**src/rtl/mlp_infer_ctrl.sv**
```systemverilog
// Sequencing controller for a combinational printed-MLP core: captures a sample,
// holds it for a settling window, then runs a one-compare-per-cycle argmax over the class scores.
module mlp_infer_ctrl #(
    parameter int IN_W    = 24,
    parameter int N_CLASS = 3,
    parameter int SCORE_W = 15,
    parameter int IDX_W   = 2,
    parameter int SETTLE  = 4,
    parameter int CNT_W   = 8
) (
    input  logic                       clk,
    input  logic                       rst,
    input  logic                       s_valid,
    output logic                       s_ready,
    input  logic [IN_W-1:0]            s_data,
    output logic [IN_W-1:0]            core_inp,
    input  logic [N_CLASS*SCORE_W-1:0] core_score,
    output logic                       m_valid,
    input  logic                       m_ready,
    output logic [IDX_W-1:0]           m_class,
    output logic [SCORE_W-1:0]         m_score,
    output logic                       busy
);

    typedef enum logic [1:0] {
        ST_IDLE   = 2'd0,
        ST_SETTLE = 2'd1,
        ST_SCAN   = 2'd2,
        ST_DONE   = 2'd3
    } state_t;

    localparam int N_SLOT = 1 << IDX_W;

    state_t             state_reg, state_next;
    logic [CNT_W-1:0]   cnt_reg, cnt_next;
    logic [IN_W-1:0]    core_inp_reg, core_inp_next;
    logic [SCORE_W-1:0] best_val_reg, best_val_next;
    logic [IDX_W-1:0]   best_idx_reg, best_idx_next;
    logic [IDX_W-1:0]   scan_idx_reg, scan_idx_next;
    logic [IDX_W-1:0]   m_class_reg, m_class_next;
    logic [SCORE_W-1:0] m_score_reg, m_score_next;

    // Index space is padded to a power of two so the scan mux never reads out of range.
    logic [SCORE_W-1:0] score_arr [N_SLOT];

    generate
        for (genvar gi = 0; gi < N_SLOT; gi++) begin : g_score
            if (gi < N_CLASS) begin : g_live
                assign score_arr[gi] = core_score[gi*SCORE_W +: SCORE_W];
            end else begin : g_pad
                assign score_arr[gi] = '0;
            end
        end
    endgenerate

    logic [SCORE_W-1:0] sel_score;
    logic               cmp_gt;
    logic [SCORE_W-1:0] win_val;
    logic [IDX_W-1:0]   win_idx;
    logic               accept;

    // The single shared comparator; strict greater-than keeps ties on the lower index.
    assign sel_score = score_arr[scan_idx_reg];
    assign cmp_gt    = sel_score > best_val_reg;
    assign win_val   = cmp_gt ? sel_score : best_val_reg;
    assign win_idx   = cmp_gt ? scan_idx_reg : best_idx_reg;

    assign s_ready  = (state_reg == ST_IDLE) | ((state_reg == ST_DONE) & m_ready);
    assign accept   = s_valid & s_ready;
    assign m_valid  = (state_reg == ST_DONE);
    assign busy     = (state_reg == ST_SETTLE) | (state_reg == ST_SCAN);
    assign core_inp = core_inp_reg;
    assign m_class  = m_class_reg;
    assign m_score  = m_score_reg;

    always_ff @(posedge clk or posedge rst) begin
        if (rst) begin
            state_reg    <= ST_IDLE;
            cnt_reg      <= '0;
            core_inp_reg <= '0;
            best_val_reg <= '0;
            best_idx_reg <= '0;
            scan_idx_reg <= '0;
            m_class_reg  <= '0;
            m_score_reg  <= '0;
        end else begin
            state_reg    <= state_next;
            cnt_reg      <= cnt_next;
            core_inp_reg <= core_inp_next;
            best_val_reg <= best_val_next;
            best_idx_reg <= best_idx_next;
            scan_idx_reg <= scan_idx_next;
            m_class_reg  <= m_class_next;
            m_score_reg  <= m_score_next;
        end
    end

    always_comb begin
        state_next    = state_reg;
        cnt_next      = cnt_reg;
        core_inp_next = core_inp_reg;
        best_val_next = best_val_reg;
        best_idx_next = best_idx_reg;
        scan_idx_next = scan_idx_reg;
        m_class_next  = m_class_reg;
        m_score_next  = m_score_reg;

        case (state_reg)
            ST_IDLE: begin
                if (accept) begin
                    core_inp_next = s_data;
                    cnt_next      = CNT_W'(SETTLE - 1);
                    state_next    = ST_SETTLE;
                end
            end
            ST_SETTLE: begin
                if (cnt_reg == '0) begin
                    best_val_next = score_arr[0];
                    best_idx_next = '0;
                    scan_idx_next = IDX_W'(1);
                    state_next    = ST_SCAN;
                end else begin
                    cnt_next = cnt_reg - CNT_W'(1);
                end
            end
            ST_SCAN: begin
                best_val_next = win_val;
                best_idx_next = win_idx;
                scan_idx_next = scan_idx_reg + IDX_W'(1);
                if (scan_idx_reg == IDX_W'(N_CLASS - 1)) begin
                    m_class_next = win_idx;
                    m_score_next = win_val;
                    state_next   = ST_DONE;
                end
            end
            ST_DONE: begin
                // Handoff and the next capture share this edge when both sides are ready.
                if (m_ready) begin
                    if (s_valid) begin
                        core_inp_next = s_data;
                        cnt_next      = CNT_W'(SETTLE - 1);
                        state_next    = ST_SETTLE;
                    end else begin
                        state_next = ST_IDLE;
                    end
                end
            end
            default: state_next = ST_IDLE;
        endcase
    end

endmodule

```
**config.mk**
```make
export PLATFORM = ihp-sg13g2
export DESIGN_NAME = mlp_infer_ctrl
export DESIGN_NICKNAME = d
export VERILOG_FILES = /design/src/rtl/mlp_infer_ctrl.sv
export SDC_FILE = /design/constraint.sdc
export NUM_CORES = 1
export LEC_CHECK = 0
export BUFFER_PORTS_ARGS = -buffer_cell sg13g2_buf_2
export CAP_MARGIN = 25
export CORE_MARGIN = 20
export CORE_UTILIZATION = 45
export CTS_BUF_LIST = sg13g2_buf_4 sg13g2_buf_8
export DETAILED_ROUTE_END_ITERATION = 8
export GPL_TIMING_DRIVEN = 1
export PLACE_DENSITY = 0.71
export SYNTH_ARGS = -nofsm -noshare
export SYNTH_HDL_FRONTEND = slang
export SYNTH_SLANG_ARGS = --single-unit
```
**constraint.sdc**
```tcl
create_clock -name clk -period 2.7 [get_ports clk]
set_input_delay 0.54 -clock clk [delete_from_list [all_inputs] [get_ports clk]]
set_output_delay 0.54 -clock clk [all_outputs]
set_load 0.01 [all_outputs]
```
==> results of run 1 <==
[layout make-up]
cell class                 instances  area, um2
multi-input combinational        277       3100
timing repair buffer             156       1350
clock buffer                      17        392
inverter                          30        163
clock inverter                    10       54.4
fill                             842       6490
sequential                        70       3430
[critical path, stage by stage (launching register included)]
cell      delay [ns]
dfrbpq_1        0.28
nor2b_2         0.30
buf_1           0.23
a22oi_1         0.19
a22oi_1         0.18
o21ai_1         0.09
a22oi_1         0.12
a22oi_1         0.15
a221oi_1        0.32
buf_1           0.22
buf_2           0.16
a22oi_1         0.09
o21ai_1         0.05
[cell families after synthesis]
family | synth area share (%)
xor+xnor | 0.835
mux | 11.7
compound gates | 16.5
flops | 49.3
buf+inv | 6.16
simple gates | 15.5
[metal layers]
| layer | wire [um] | vias up |
|---|---|---|
| Metal3 | 7380 | 83 |
| Metal5 | 17 | - |
| Metal4 | 399 | 2 |
| Metal2 | 8480 | 1689 |
| Metal1 | - | 1813 |
[cells in the final DEF, fill, tap and decap left out, types with 8 or more instances in the layout]
| master | count |
|---|---|
| a22oi_1 | 26 |
| a221oi_1 | 23 |
| and2_1 | 8 |
| buf_8 | 16 |
| dfrbpq_1 | 70 |
| mux2_1 | 45 |
| a21oi_1 | 10 |
| nand2b_1 | 14 |
| o21ai_1 | 44 |
| nor3_1 | 11 |
| inv_1 | 40 |
| nand2_1 | 34 |
| nor2b_1 | 11 |
| nor2_1 | 17 |
| buf_2 | 120 |
| buf_1 | 36 |
[per-stage QoR]
step | area, um2 | util [%] | setup WS, ns | cells | hold WS (ns)
2_1_floorplan | 6950 | - | 0.674 | 402 | 0.260
6_report | 8490 | 56.6 | 0.198 | 560 | 0.291
3_5_place_dp | 8030 | 53.6 | 0.161 | 531 | 0.284
5_1_grt | 8490 | 56.6 | -0.0150 | 560 | 0.315
3_3_place_gp | 8030 | 53.6 | 0.260 | 531 | 0.274
4_1_cts | 8470 | 56.6 | 0.171 | 558 | 0.294
[where the power goes]
part / total [mW] / switching, mW / internal, mW
Sequential: 2.22 / 0.199 / 2.02
Combinational: 1.55 / 0.808 / 0.742
Clock: 0.754 / 0.297 / 0.457
[timing repair]
item                       CTS  global route
setup buffers                0             2
setup endpoints to repair    0             7
gates resized for setup      0             0
[worst max-delay path by stage]
stage | from | end | slack, ns | cells past startpoint
after global placement | core_score[13] | best_val_reg[1]$_DFFE_PP0P_ | 0.26 | 12
after global routing | scan_idx_reg[1]$_DFFE_PP0P_ | best_val_reg[3]$_DFFE_PP0P_ | -0.02 | 12
after CTS | scan_idx_reg[1]$_DFFE_PP0P_ | best_val_reg[2]$_DFFE_PP0P_ | 0.17 | 12
after detailed placement | core_score[13] | best_val_reg[2]$_DFFE_PP0P_ | 0.16 | 12
final | scan_idx_reg[1]$_DFFE_PP0P_ | best_val_reg[3]$_DFFE_PP0P_ | 0.20 | 12
after floorplan | core_score[13] | m_score[6]$_DFFE_PP0P_ | 0.67 | 11
==> qor.csv, run 1 <==
stage;metric;value;unit
clock_tree;clk_latency;0.34;ns
clock_tree;clkSlewWorstSetupHoldPaths;0.03;ns
route;wire_per_inst;29.1;um
global_route;gr-total-overflow;0;
timing;tns;0;ns
clock_tree;cts.sinks;70;
power_and_ir_drop;vdd_drop_max;6.86;mV
logic_synthesis;postSynthCellCount;402;
timing;post-route-period-util;92.7;%
timing;skew;0.00452;ns
logic_synthesis;synth_top_area_share;49.3;%
die;die-area;27000;um2
die;die_w;164;um
setup_path;r2r_slack;0.20;ns
min_path;min_path_type;reg2reg;
global_route;grt_start_max_net_pins;17;
outcome;status;finished, violations left;
final_layout;nets;625;
outcome;violations;fanout limit;
logic_synthesis;syn_area_per_cell;17.3;um2
min_path;worst_hold_path.num_cells;2;
timing;slew_violations;0;
route;firstDrtPassIters;4;
clock_tree;htree_levels;4;
die;core;15000;um2
setup_path;rr_startpoint;scan_idx_reg[1]$_DFFE_PP0P_;
logic_synthesis;syn_nets;475;
logic_synthesis;synth_commonest_cells;dfrbpq_1 (70), mux2_1 (45), o21ai_1 (44);
global_route;grt_pass1_wl;24900;um
logic_synthesis;synthesis.area;6950;um2
logic_synthesis;synth_top_cell_by_area;dfrbpq_1;
setup_path;end_kind;flip-flop;
die;top_level_ports;117;
logic_synthesis;yosysWarnings;1;
logic_synthesis;synth.area.top_cells;dfrbpq_1 (49%), mux2_1 (12%), o21ai_1 (5.7%), a221oi_1 (4.8%), a22oi_1 (4.1%);
timing;report.final.setup_viol;0;
clock_tree;cts_buffer_depth;2;
final_layout;diodes;0;
global_route;gr-usage-metal2;20.2;%
power_and_ir_drop;leakage;452;nW
timing;timing.slew.headroom;81.7;%
final_layout;syn_to_final_growth;22.0;%
logic_synthesis;ys_seq_area_share;49.3;%
final_layout;largest_reg_flops;24;
logic_synthesis;synth_seq_cells;70;
logic_synthesis;synth_most_common_cell;dfrbpq_1;
timing;drv_fanout;1;
global_route;busiest_layer;Metal2;
min_path;holdPathEnd;m_class[0]$_DFFE_PP0P_;
placed_design;port_buffers;116;
power_and_ir_drop;p_per_area;533;nW/um2
timing;period_needed;2.50;ns
setup_path;worstSetupPathType;reg2reg;
logic_synthesis;ys_types;31;
global_route;use_metal4;0;%
logic_synthesis;synthFlopType;dfrbpq_1;
setup_path;reg2reg_depth;12;
placed_design;hpwl;13100;um
clock_tree;cts_tree;done;
setup_path;startpoint_type;flip-flop;
global_route;grt_pass1_vias;3729;
setup_path;cp.arrival;2.71;ns
clock_tree;cts-root-buf;buf_4;
route;vias_per_cell;6.41;
global_route;grt.metal3_usage;13.4;%
timing;finalHoldViolCount;0;
die;tap_cells;0;
route;ant_nets;0;
setup_path;worstPathRequired;2.90;ns
power_and_ir_drop;power;4.52;mW
route;drt_wl_total;16300;um
final_layout;drive_gt1_share;25.2;%
die;fp.dieH;164;um
global_route;grt_usage;8.22;%
min_path;hp-start;m_class[0]$_DFFE_PP0P_;
flow_run;drv_cap;0;
route;dr.first_iter.drc_count;184;
route;drc;0;
route;vias;3587;
timing;maxClockFrequency;400;MHz
die;num_rows;32;
placed_design;gp_congestion;0.562;
setup_path;timing.rr.end;best_val_reg[3]$_DFFE_PP0P_;
global_route;antenna_found_initial;0;
clock_tree;hold_buffers;0;
clock_tree;numCtsBuffers;17;
die;start_util;46.4;%
setup_path;worstPathMaxFanout;8;
timing;worst_pin_slew;0.459;ns
No activity file was read; power rests on OpenSTA's default activity.
==> run 2, diff against run 1 <==
--- a/config.mk
+++ b/config.mk
@@ -7,11 +7,12 @@
 export LEC_CHECK = 0
 export BUFFER_PORTS_ARGS = -buffer_cell sg13g2_buf_2
 export CAP_MARGIN = 25
+export CORE_ASPECT_RATIO = 1.75
 export CORE_MARGIN = 20
 export CORE_UTILIZATION = 45
 export CTS_BUF_LIST = sg13g2_buf_4 sg13g2_buf_8
 export DETAILED_ROUTE_END_ITERATION = 8
-export GPL_TIMING_DRIVEN = 1
+export GPL_TIMING_DRIVEN = 0
 export PLACE_DENSITY = 0.71
 export SYNTH_ARGS = -nofsm -noshare
 export SYNTH_HDL_FRONTEND = slang
==> constraint.sdc (replaced) <==
create_clock -name clk -period 2.7 [get_ports clk]
set_input_delay 0.405 -clock clk [delete_from_list [all_inputs] [get_ports clk]]
set_output_delay 0.405 -clock clk [all_outputs]
set_load 0.01 [all_outputs]
==> qor.csv, run 2 (synthesis gave the netlist of run 1 again) <==
stage;metric;value;unit;change
route;highest_layer;Metal4;;was Metal5
timing;slew_violations;0;;unchanged
global_route;grt_usage;9.29;%;was 8.22%
setup_path;worstSetupPathType;reg2reg;;unchanged
clock_tree;clkSlewWorstSetupHoldPaths;0.03;ns;about the same
die;core;14900;um2;was 15000 um2
timing;report.final.setup_viol;0;;unchanged
timing;post-route-period-util;94.1;%;was 92.7%
global_route;antenna_found_initial;0;;unchanged
clock_tree;clk_latency;0.23;ns;was 0.34 ns
die;tap_cells;0;;unchanged
die;num_rows;42;;was 32
route;ant_nets;0;;unchanged
route;wire_per_inst;31.5;um;was 29.1 um
flow_run;drv_cap;0;;unchanged
placed_design;dpl_cell_area;8230;um2;was 8030 um2
power_and_ir_drop;leakage;437;nW;was 452 nW
setup_path;end_kind;flip-flop;;unchanged
setup_path;r2r_slack;0.16;ns;was 0.20 ns
route;vias_per_cell;6.49;;was 6.41
final_layout;num-fill-cells;803;;was 842
setup_path;crit_buf_inv;7;;was 3
die;die-area;27400;um2;was 27000 um2
die;fp.dieH;204;um;was 164 um
outcome;violations;fanout limit;;unchanged
timing;maxClockFrequency;394;MHz;was 400 MHz
route;drt-metal2-wl;9670;um;was 8480 um
die;top_level_ports;117;;unchanged
placed_design;dpl_worst_slack;-0.220;ns;was 0.161 ns
route;wl_metal4;1400;um;was 399 um
setup_path;critical_path.max_stage_delay;0.26;ns;was 0.32 ns
setup_path;crit_family;buffers and inverters;;was compound AO/OA/AOI/OAI gates
placed_design;port_buffers;116;;unchanged
power_and_ir_drop;vdd_drop_max;6.16;mV;was 6.86 mV
final_layout;most-common-layout-cells;buf_2 (127), dfrbpq_1 (70), mux2_1 (45), o21ai_1 (44), inv_1 (40);;was buf_2 (120), dfrbpq_1 (70), mux2_1 (45), o21ai_1 (44), inv_1 (40)
setup_path;critPathSlowestCell;nor4_2;;was a221oi_1
final_layout;design_area;8750;um2;was 8490 um2
global_route;grt_start_max_net_pins;17;;unchanged
timing;drv_fanout;1;;unchanged
timing;worst_pin_slew;0.384;ns;was 0.459 ns
timing;period_needed;2.54;ns;was 2.50 ns
global_route;grt_pass1_wl;26900;um;was 24900 um
final_layout;nets;645;;was 625
clock_tree;numCtsBuffers;17;;unchanged
route;drt_wl_total;18300;um;was 16300 um
timing;setup_slack;0.159;ns;was 0.198 ns
clock_tree;cts-root-buf;buf_8;;was buf_4
setup_path;cp_cell_sequence;buf_8 -> buf_2 -> nor2b_2 -> buf_4 -> buf_2 -> a22oi_1 -> nand2_1 -> nand3_1 -> nor4_2 -> a22oi_1 -> a221oi_1 -> buf_4 -> nand2_2 -> buf_4 -> buf_2 -> o21ai_1;;was nor2b_2 -> buf_1 -> a22oi_1 -> a22oi_1 -> o21ai_1 -> a22oi_1 -> a22oi_1 -> a221oi_1 -> buf_1 -> buf_2 -> a22oi_1 -> o21ai_1
final_layout;largest_reg_flops;24;;unchanged
route;dr.first_iter.drc_count;277;;was 184
clock_tree;cts.sinks;70;;unchanged
final_layout;syn_to_final_growth;25.9;%;was 22.0%
setup_path;startpoint_type;flip-flop;;unchanged
global_route;gr-total-overflow;0;;unchanged
setup_path;worstPathRequired;2.79;ns;was 2.90 ns
route;dr_wl_metal3;7200;um;was 7380 um
timing;rsz0062_at_grt;no;;
final_layout;drive_gt1_share;27.2;%;was 25.2%
die;start_util;46.8;%;was 46.4%
final_layout;diodes;0;;unchanged
power_and_ir_drop;p_per_area;532;nW/um2;was 533 nW/um2
clock_tree;cts_tree;done;;unchanged
timing;finalHoldViolCount;0;;unchanged
timing;skew;0.00298;ns;was 0.00452 ns
clock_tree;htree_levels;4;;unchanged
setup_path;cp.arrival;2.63;ns;was 2.71 ns
placed_design;hpwl;14900;um;was 13100 um
final_layout;mostFrequentLayoutCell;buf_2;;unchanged
min_path;min_path_type;reg2reg;;unchanged
placed_design;gp_congestion;0.574;;was 0.562
global_route;grt_pass1_vias;3702;;was 3729
die;die_w;134;um;was 164 um
route;vias;3767;;was 3587
clock_tree;cts_buffer_depth;2;;unchanged
route;firstDrtPassIters;5;;was 4
route;drc;0;;unchanged
timing;timing.slew.headroom;84.7;%;was 81.7%
setup_path;worstPathMaxFanout;8;;unchanged
outcome;status;finished, violations left;;unchanged
run 2: cell count changes in the layout (fill, tap and decap cells not counted):
cell	previous run	this run
buf_2	120	127
buf_4	1	7
buf_8	16	20
buf_1	36	39
run 2: path summary, 6_finish.rpt:
path	startpoint	to	cells after the start
worst min register to register	m_class[0]$_DFFE_PP0P_	m_class[0]$_DFFE_PP0P_	2
worst max register to register	scan_idx_reg[1]$_DFFE_PP0P_	m_score[6]$_DFFE_PP0P_	16
max in group asynchronous	rst	m_class[0]$_DFFE_PP0P_	6
min in group asynchronous	rst	state_reg[1]$_DFFE_PP0P_	4
worst min-delay path	m_class[0]$_DFFE_PP0P_	m_class[0]$_DFFE_PP0P_	2
worst max-delay path	scan_idx_reg[1]$_DFFE_PP0P_	m_score[6]$_DFFE_PP0P_	16
run 2: layout make-up:
type                            count  area (um2)  area share, %
Clock buffer                       17         401           4.58
Clock inverter                     10        54.4          0.622
Buffer                             25         270           3.09
Timing Repair Buffer              151        1340           15.3
Inverter                           30         163           1.87
Multi-Input combinational cell    277        3100           35.4
Sequential cell                    70        3430           39.2
run 2: per-layer routing:
metal | vias up | global-route usage (%)
Metal5 | - | 0.0133
Metal4 | 0 | 0.632
Metal1 | 1850 | -
Metal2 | 1730 | 25.1
Metal3 | 187 | 12.9
run 2: repair_timing:
action                                 CTS  global route
cloned                                   0             0
pin swaps                                0             4
hold buffers                             0             0
setup buffers                            1             3
setup endpoints to repair               23            22
resized for setup                        5             8
endpoints found under the hold margin    0             0
run 2: report_power, final:
group          internal, mW  switching [mW]  total [mW]
sequential             2.02           0.184        2.21
clock                 0.468           0.292       0.760
combinational         0.808           0.884        1.69
total                  3.30            1.36        4.66
run 2: worst register-to-register path: stages (launching register included):
cell and delay [ns]:
dfrbpq_1 0.19, buf_8 0.08, buf_2 0.14, nor2b_2 0.18, buf_4 0.13, buf_2 0.15, a22oi_1 0.13, nand2_1 0.06
nand3_1 0.14, nor4_2 0.26, a22oi_1 0.16, a221oi_1 0.19, buf_4 0.16, nand2_2 0.06, buf_4 0.09, buf_2 0.14
o21ai_1 0.12
run 2: per-stage QoR:
step	hold slack (ns)	TNS, ns	util, %	cells	total power, mW
after floorplan	0.260	0	-	402	3.26
after global placement	0.274	0	53.9	518	3.79
after detailed placement	0.280	-3.71	55.4	549	3.89
after CTS	0.290	0	58.6	577	4.67
after global routing	0.312	0	58.9	580	4.90
final	0.286	0	58.9	580	4.66
==> run 3, diff against run 2 <==
==> config.mk (replaced) <==
export PLATFORM = ihp-sg13g2
export DESIGN_NAME = mlp_infer_ctrl
export DESIGN_NICKNAME = d
export VERILOG_FILES = /design/src/rtl/mlp_infer_ctrl.sv
export SDC_FILE = /design/constraint.sdc
export NUM_CORES = 1
export LEC_CHECK = 0
export ABC_AREA = 1
export CAP_MARGIN = 25
export CORE_ASPECT_RATIO = 1.75
export CORE_MARGIN = 20
export CORE_UTILIZATION = 40
export CTS_BUF_LIST = sg13g2_buf_4 sg13g2_buf_8
export DETAILED_ROUTE_END_ITERATION = 8
export DONT_BUFFER_PORTS = 1
export GPL_TIMING_DRIVEN = 0
export SYNTH_ARGS = -nofsm -noshare
export SYNTH_HDL_FRONTEND = slang
export SYNTH_SLANG_ARGS = --single-unit
==> qor.csv, run 3 <==
stage;metric;value;unit;change
placed_design;hpwl;14600;um;was 14900 um
flow_run;drv_cap;0;;unchanged
clock_tree;cts.sinks;70;;unchanged
power_and_ir_drop;p_seq_share;46.3;%;was 47.3%
clock_tree;cts_buffer_depth;2;;unchanged
route;wire_per_inst;33.9;um;was 31.5 um
global_route;gr-total-overflow;0;;unchanged
route;firstDrtPassIters;4;;was 5
min_path;worst_hold_path.num_cells;2;;unchanged
power_and_ir_drop;vdd_drop_max;7.45;mV;was 6.16 mV
setup_path;r2r_slack;0.23;ns;was 0.16 ns
timing;maxClockFrequency;405;MHz;was 394 MHz
logic_synthesis;ys_seq_area_share;48.1;%;was 49.3%
logic_synthesis;synth.area.top_cells;dfrbpq_1 (48%), nand2_1 (8.9%), mux2_1 (6.4%), nand3_1 (4.7%), inv_1 (4.7%);;was dfrbpq_1 (49%), mux2_1 (12%), o21ai_1 (5.7%), a221oi_1 (4.8%), a22oi_1 (4.1%)
power_and_ir_drop;pwr-share-clk;15.0;%;was 16.3%
outcome;violations;fanout limit;;unchanged
clock_tree;postCtsSetupBuffers;0;;was 1
timing;report.final.setup_viol;0;;unchanged
logic_synthesis;syn_nets;549;;was 475
timing;finalHoldViolCount;0;;unchanged
outcome;status;finished, violations left;;unchanged
final_layout;nets;597;;was 645
die;num_rows;45;;was 42
placed_design;dpl_worst_slack;0.0507;ns;was -0.220 ns
setup_path;startpoint_type;flip-flop;;unchanged
setup_path;timing.rr.end;best_idx_reg[1]$_DFFE_PP0P_;;was m_score[6]$_DFFE_PP0P_
die;start_util;41.7;%;was 46.8%
die;top_level_ports;117;;unchanged
timing;setup_slack;0.230;ns;was 0.159 ns
timing;post-route-period-util;91.5;%;was 94.1%
route;drt-metal2-wl;8710;um;was 9670 um
setup_path;end_kind;flip-flop;;unchanged
die;die_w;141;um;was 134 um
logic_synthesis;synth_most_common_cell;nand2_1;;was dfrbpq_1
setup_path;cp.arrival;2.57;ns;was 2.63 ns
logic_synthesis;syn_area_per_cell;15.0;um2;was 17.3 um2
clock_tree;cts-root-buf;buf_8;;unchanged
setup_path;worstSetupPathType;reg2reg;;unchanged
power_and_ir_drop;leakage;616;nW;was 437 nW
setup_path;worstPathRequired;2.80;ns;was 2.79 ns
route;vias_per_cell;6.47;;was 6.49
setup_path;worstSetupStartpoint;scan_idx_reg[0]$_DFFE_PP0P_;;was scan_idx_reg[1]$_DFFE_PP0P_
route;dr.first_iter.drc_count;248;;was 277
setup_path;reg2reg_depth;21;;was 16
route;wl_metal4;1360;um;was 1400 um
global_route;antenna_found_initial;0;;unchanged
route;dr_wl_metal3;7980;um;was 7200 um
die;fp.dieH;217;um;was 204 um
timing;period_needed;2.47;ns;was 2.54 ns
placed_design;gp_congestion;0.576;;was 0.574
min_path;min_path_type;reg2reg;;unchanged
final_layout;largest_reg_flops;24;;unchanged
die;die-area;30500;um2;was 27400 um2
clock_tree;htree_levels;4;;unchanged
setup_path;crit_path_end;best_idx_reg[1]$_DFFE_PP0P_;;was m_score[6]$_DFFE_PP0P_
global_route;grt_pass1_wl;26300;um;was 26900 um
die;tap_cells;0;;unchanged
clock_tree;clk_latency;0.23;ns;about the same
logic_synthesis;synth_commonest_cells;nand2_1 (87), dfrbpq_1 (70), inv_1 (61);;was dfrbpq_1 (70), mux2_1 (45), o21ai_1 (44)
route;vias;3442;;was 3767
logic_synthesis;postSynthCellCount;476;;was 402
timing;worst_pin_slew;0.297;ns;was 0.384 ns
logic_synthesis;synthesis.area;7120;um2;was 6950 um2
timing;drv_fanout;1;;unchanged
final_layout;syn_to_final_growth;9.40;%;was 25.9%
global_route;grt_pass1_vias;3478;;was 3702
timing;tns;0;ns;unchanged
route;drc;0;;unchanged
placed_design;port_buffers;0;;was 116
logic_synthesis;yosysWarnings;1;;unchanged
route;drt_wl_total;18100;um;was 18300 um
power_and_ir_drop;p_int;3.39;mW;was 3.30 mW
clock_tree;numCtsBuffers;17;;unchanged
global_route;grt_start_max_net_pins;17;;unchanged
logic_synthesis;synth_top_cell_by_area;dfrbpq_1;;unchanged
clock_tree;cts_tree;done;;unchanged
final_layout;drive_gt1_share;10.3;%;was 27.2%
logic_synthesis;ys_types;28;;was 31
timing;skew;0.00634;ns;was 0.00298 ns
logic_synthesis;synth_top_area_share;48.1;%;was 49.3%
clock_tree;clkSlewWorstSetupHoldPaths;0.03;ns;about the same
timing;hold_ws;0.288;ns;was 0.286 ns
setup_path;worstPathMaxFanout;8;;unchanged
power_and_ir_drop;swShare;34.5;%;was 29.2%
final_layout;mostFrequentLayoutCell;nand2_1;;was buf_2
global_route;grt_usage;8.11;%;was 9.29%
die;core;17100;um2;was 14900 um2
logic_synthesis;synth_seq_cells;70;;unchanged
setup_path;rr_startpoint;scan_idx_reg[0]$_DFFE_PP0P_;;was scan_idx_reg[1]$_DFFE_PP0P_
power_and_ir_drop;combPwrFrac;38.7;%;was 36.3%
final_layout;diodes;0;;unchanged
power_and_ir_drop;p_per_area;665;nW/um2;was 532 nW/um2
route;ant_nets;0;;unchanged
route;highest_layer;Metal4;;unchanged
final_layout;most-common-layout-cells;nand2_1 (87), inv_1 (71), dfrbpq_1 (70), nand3_1 (37), buf_1 (36);;was buf_2 (127), dfrbpq_1 (70), mux2_1 (45), o21ai_1 (44), inv_1 (40)
timing;timing.slew.headroom;88.2;%;was 84.7%
timing;rsz0062_at_grt;no;;unchanged
timing;slew_violations;0;;unchanged
power_and_ir_drop;net-switching-power;1.79;mW;was 1.36 mW
logic_synthesis;synthFlopType;dfrbpq_1;;unchanged
-- run 3: changes by cell type after synthesis, sizes merged, moves of 8 or more --
cell,before,now
nand2,35,97
inv,30,66
nand3,7,37
a221oi,23,0
mux2,45,25
a21oi,10,29
nor2,18,33
nand2b,14,25
o21ai,44,33
nor2b,12,2
nor3,11,3
-- run 3: per-layer routing --
metal / track usage [%] / up-vias
Metal2: 20.3 / 1591
Metal3: 12.3 / 118
Metal5: 0 / -
Metal1: - / 1733
Metal4: 0.794 / 0
-- run 3: power by group through the flow --
stage               registers (mW)  logic [mW]  clock network, mW
finish                        2.40        2.01              0.776
global placement              2.43        1.87                  0
global route                  2.45        2.23              0.834
CTS                           2.42        2.00              0.791
floorplan                     2.32        1.51                  0
detailed placement            2.43        1.99                  0
-- run 3: cells by family after synthesis --
logic type / after synthesis / share of synthesized area [%]
simple gates: 207 / 24.6
buf+inv: 85 / 8.81
flops: 70 / 48.1
compound gates: 89 / 12.0
mux: 25 / 6.37
-- run 3: timing repair --
| action | 4_1_cts | 5_1_grt |
|---|---|---|
| hold buffers | 0 | 0 |
| gates resized for setup | 0 | 2 |
| setup endpoints to repair | 0 | 17 |
-- run 3: critical path, cell delays in order (launching register included) --
cell and delay [ns]:
dfrbpq_1 0.19, buf_8 0.08, buf_1 0.19, inv_2 0.15, buf_4 0.12, buf_2 0.15, a21oi_1 0.09, a22oi_1 0.10
inv_1 0.07, nor2_1 0.07, nor4_1 0.12, nand4_1 0.12, nor2_1 0.08, nand3_1 0.08, buf_2 0.13, nand2_2 0.06
buf_8 0.10, buf_16 0.07, buf_2 0.16, nand2b_2 0.08, nand3_1 0.06, nand2_1 0.07
-- run 3: cell type report --
class,count,area (um2)
Buffer,19,252
Clock buffer,17,401
Clock inverter,10,54.4
Fill cell,1046,9270
Inverter,66,376
Multi-Input combinational cell,321,3070
Sequential cell,70,3430
Timing Repair Buffer,29,214
-- run 3: worst min path at each step --
stage                                         to                          from  slack, ns
floorplan                 cnt_reg[2]$_DFFE_PP0P_        cnt_reg[2]$_DFFE_PP0P_       0.27
global placement          cnt_reg[7]$_DFFE_PP0P_        cnt_reg[7]$_DFFE_PP0P_       0.28
detailed placement  best_val_reg[14]$_DFFE_PP0P_  best_val_reg[14]$_DFFE_PP0P_       0.28
CTS                 best_val_reg[14]$_DFFE_PP0P_  best_val_reg[14]$_DFFE_PP0P_       0.29
global route             core_inp[6]$_DFFE_PP0P_                     s_data[6]       0.29
finish              best_val_reg[14]$_DFFE_PP0P_  best_val_reg[14]$_DFFE_PP0P_       0.29
-- run 3: per-stage QoR --
stage               total power, mW  cells  utilization [%]  area [um2]
detailed placement             4.42    504             42.9        7330
global placement               4.29    476             41.7        7120
finish                         5.19    532             45.7        7790
global route                   5.51    532             45.7        7790
CTS                            5.21    531             45.6        7780
floorplan                      3.83    476                -        7120
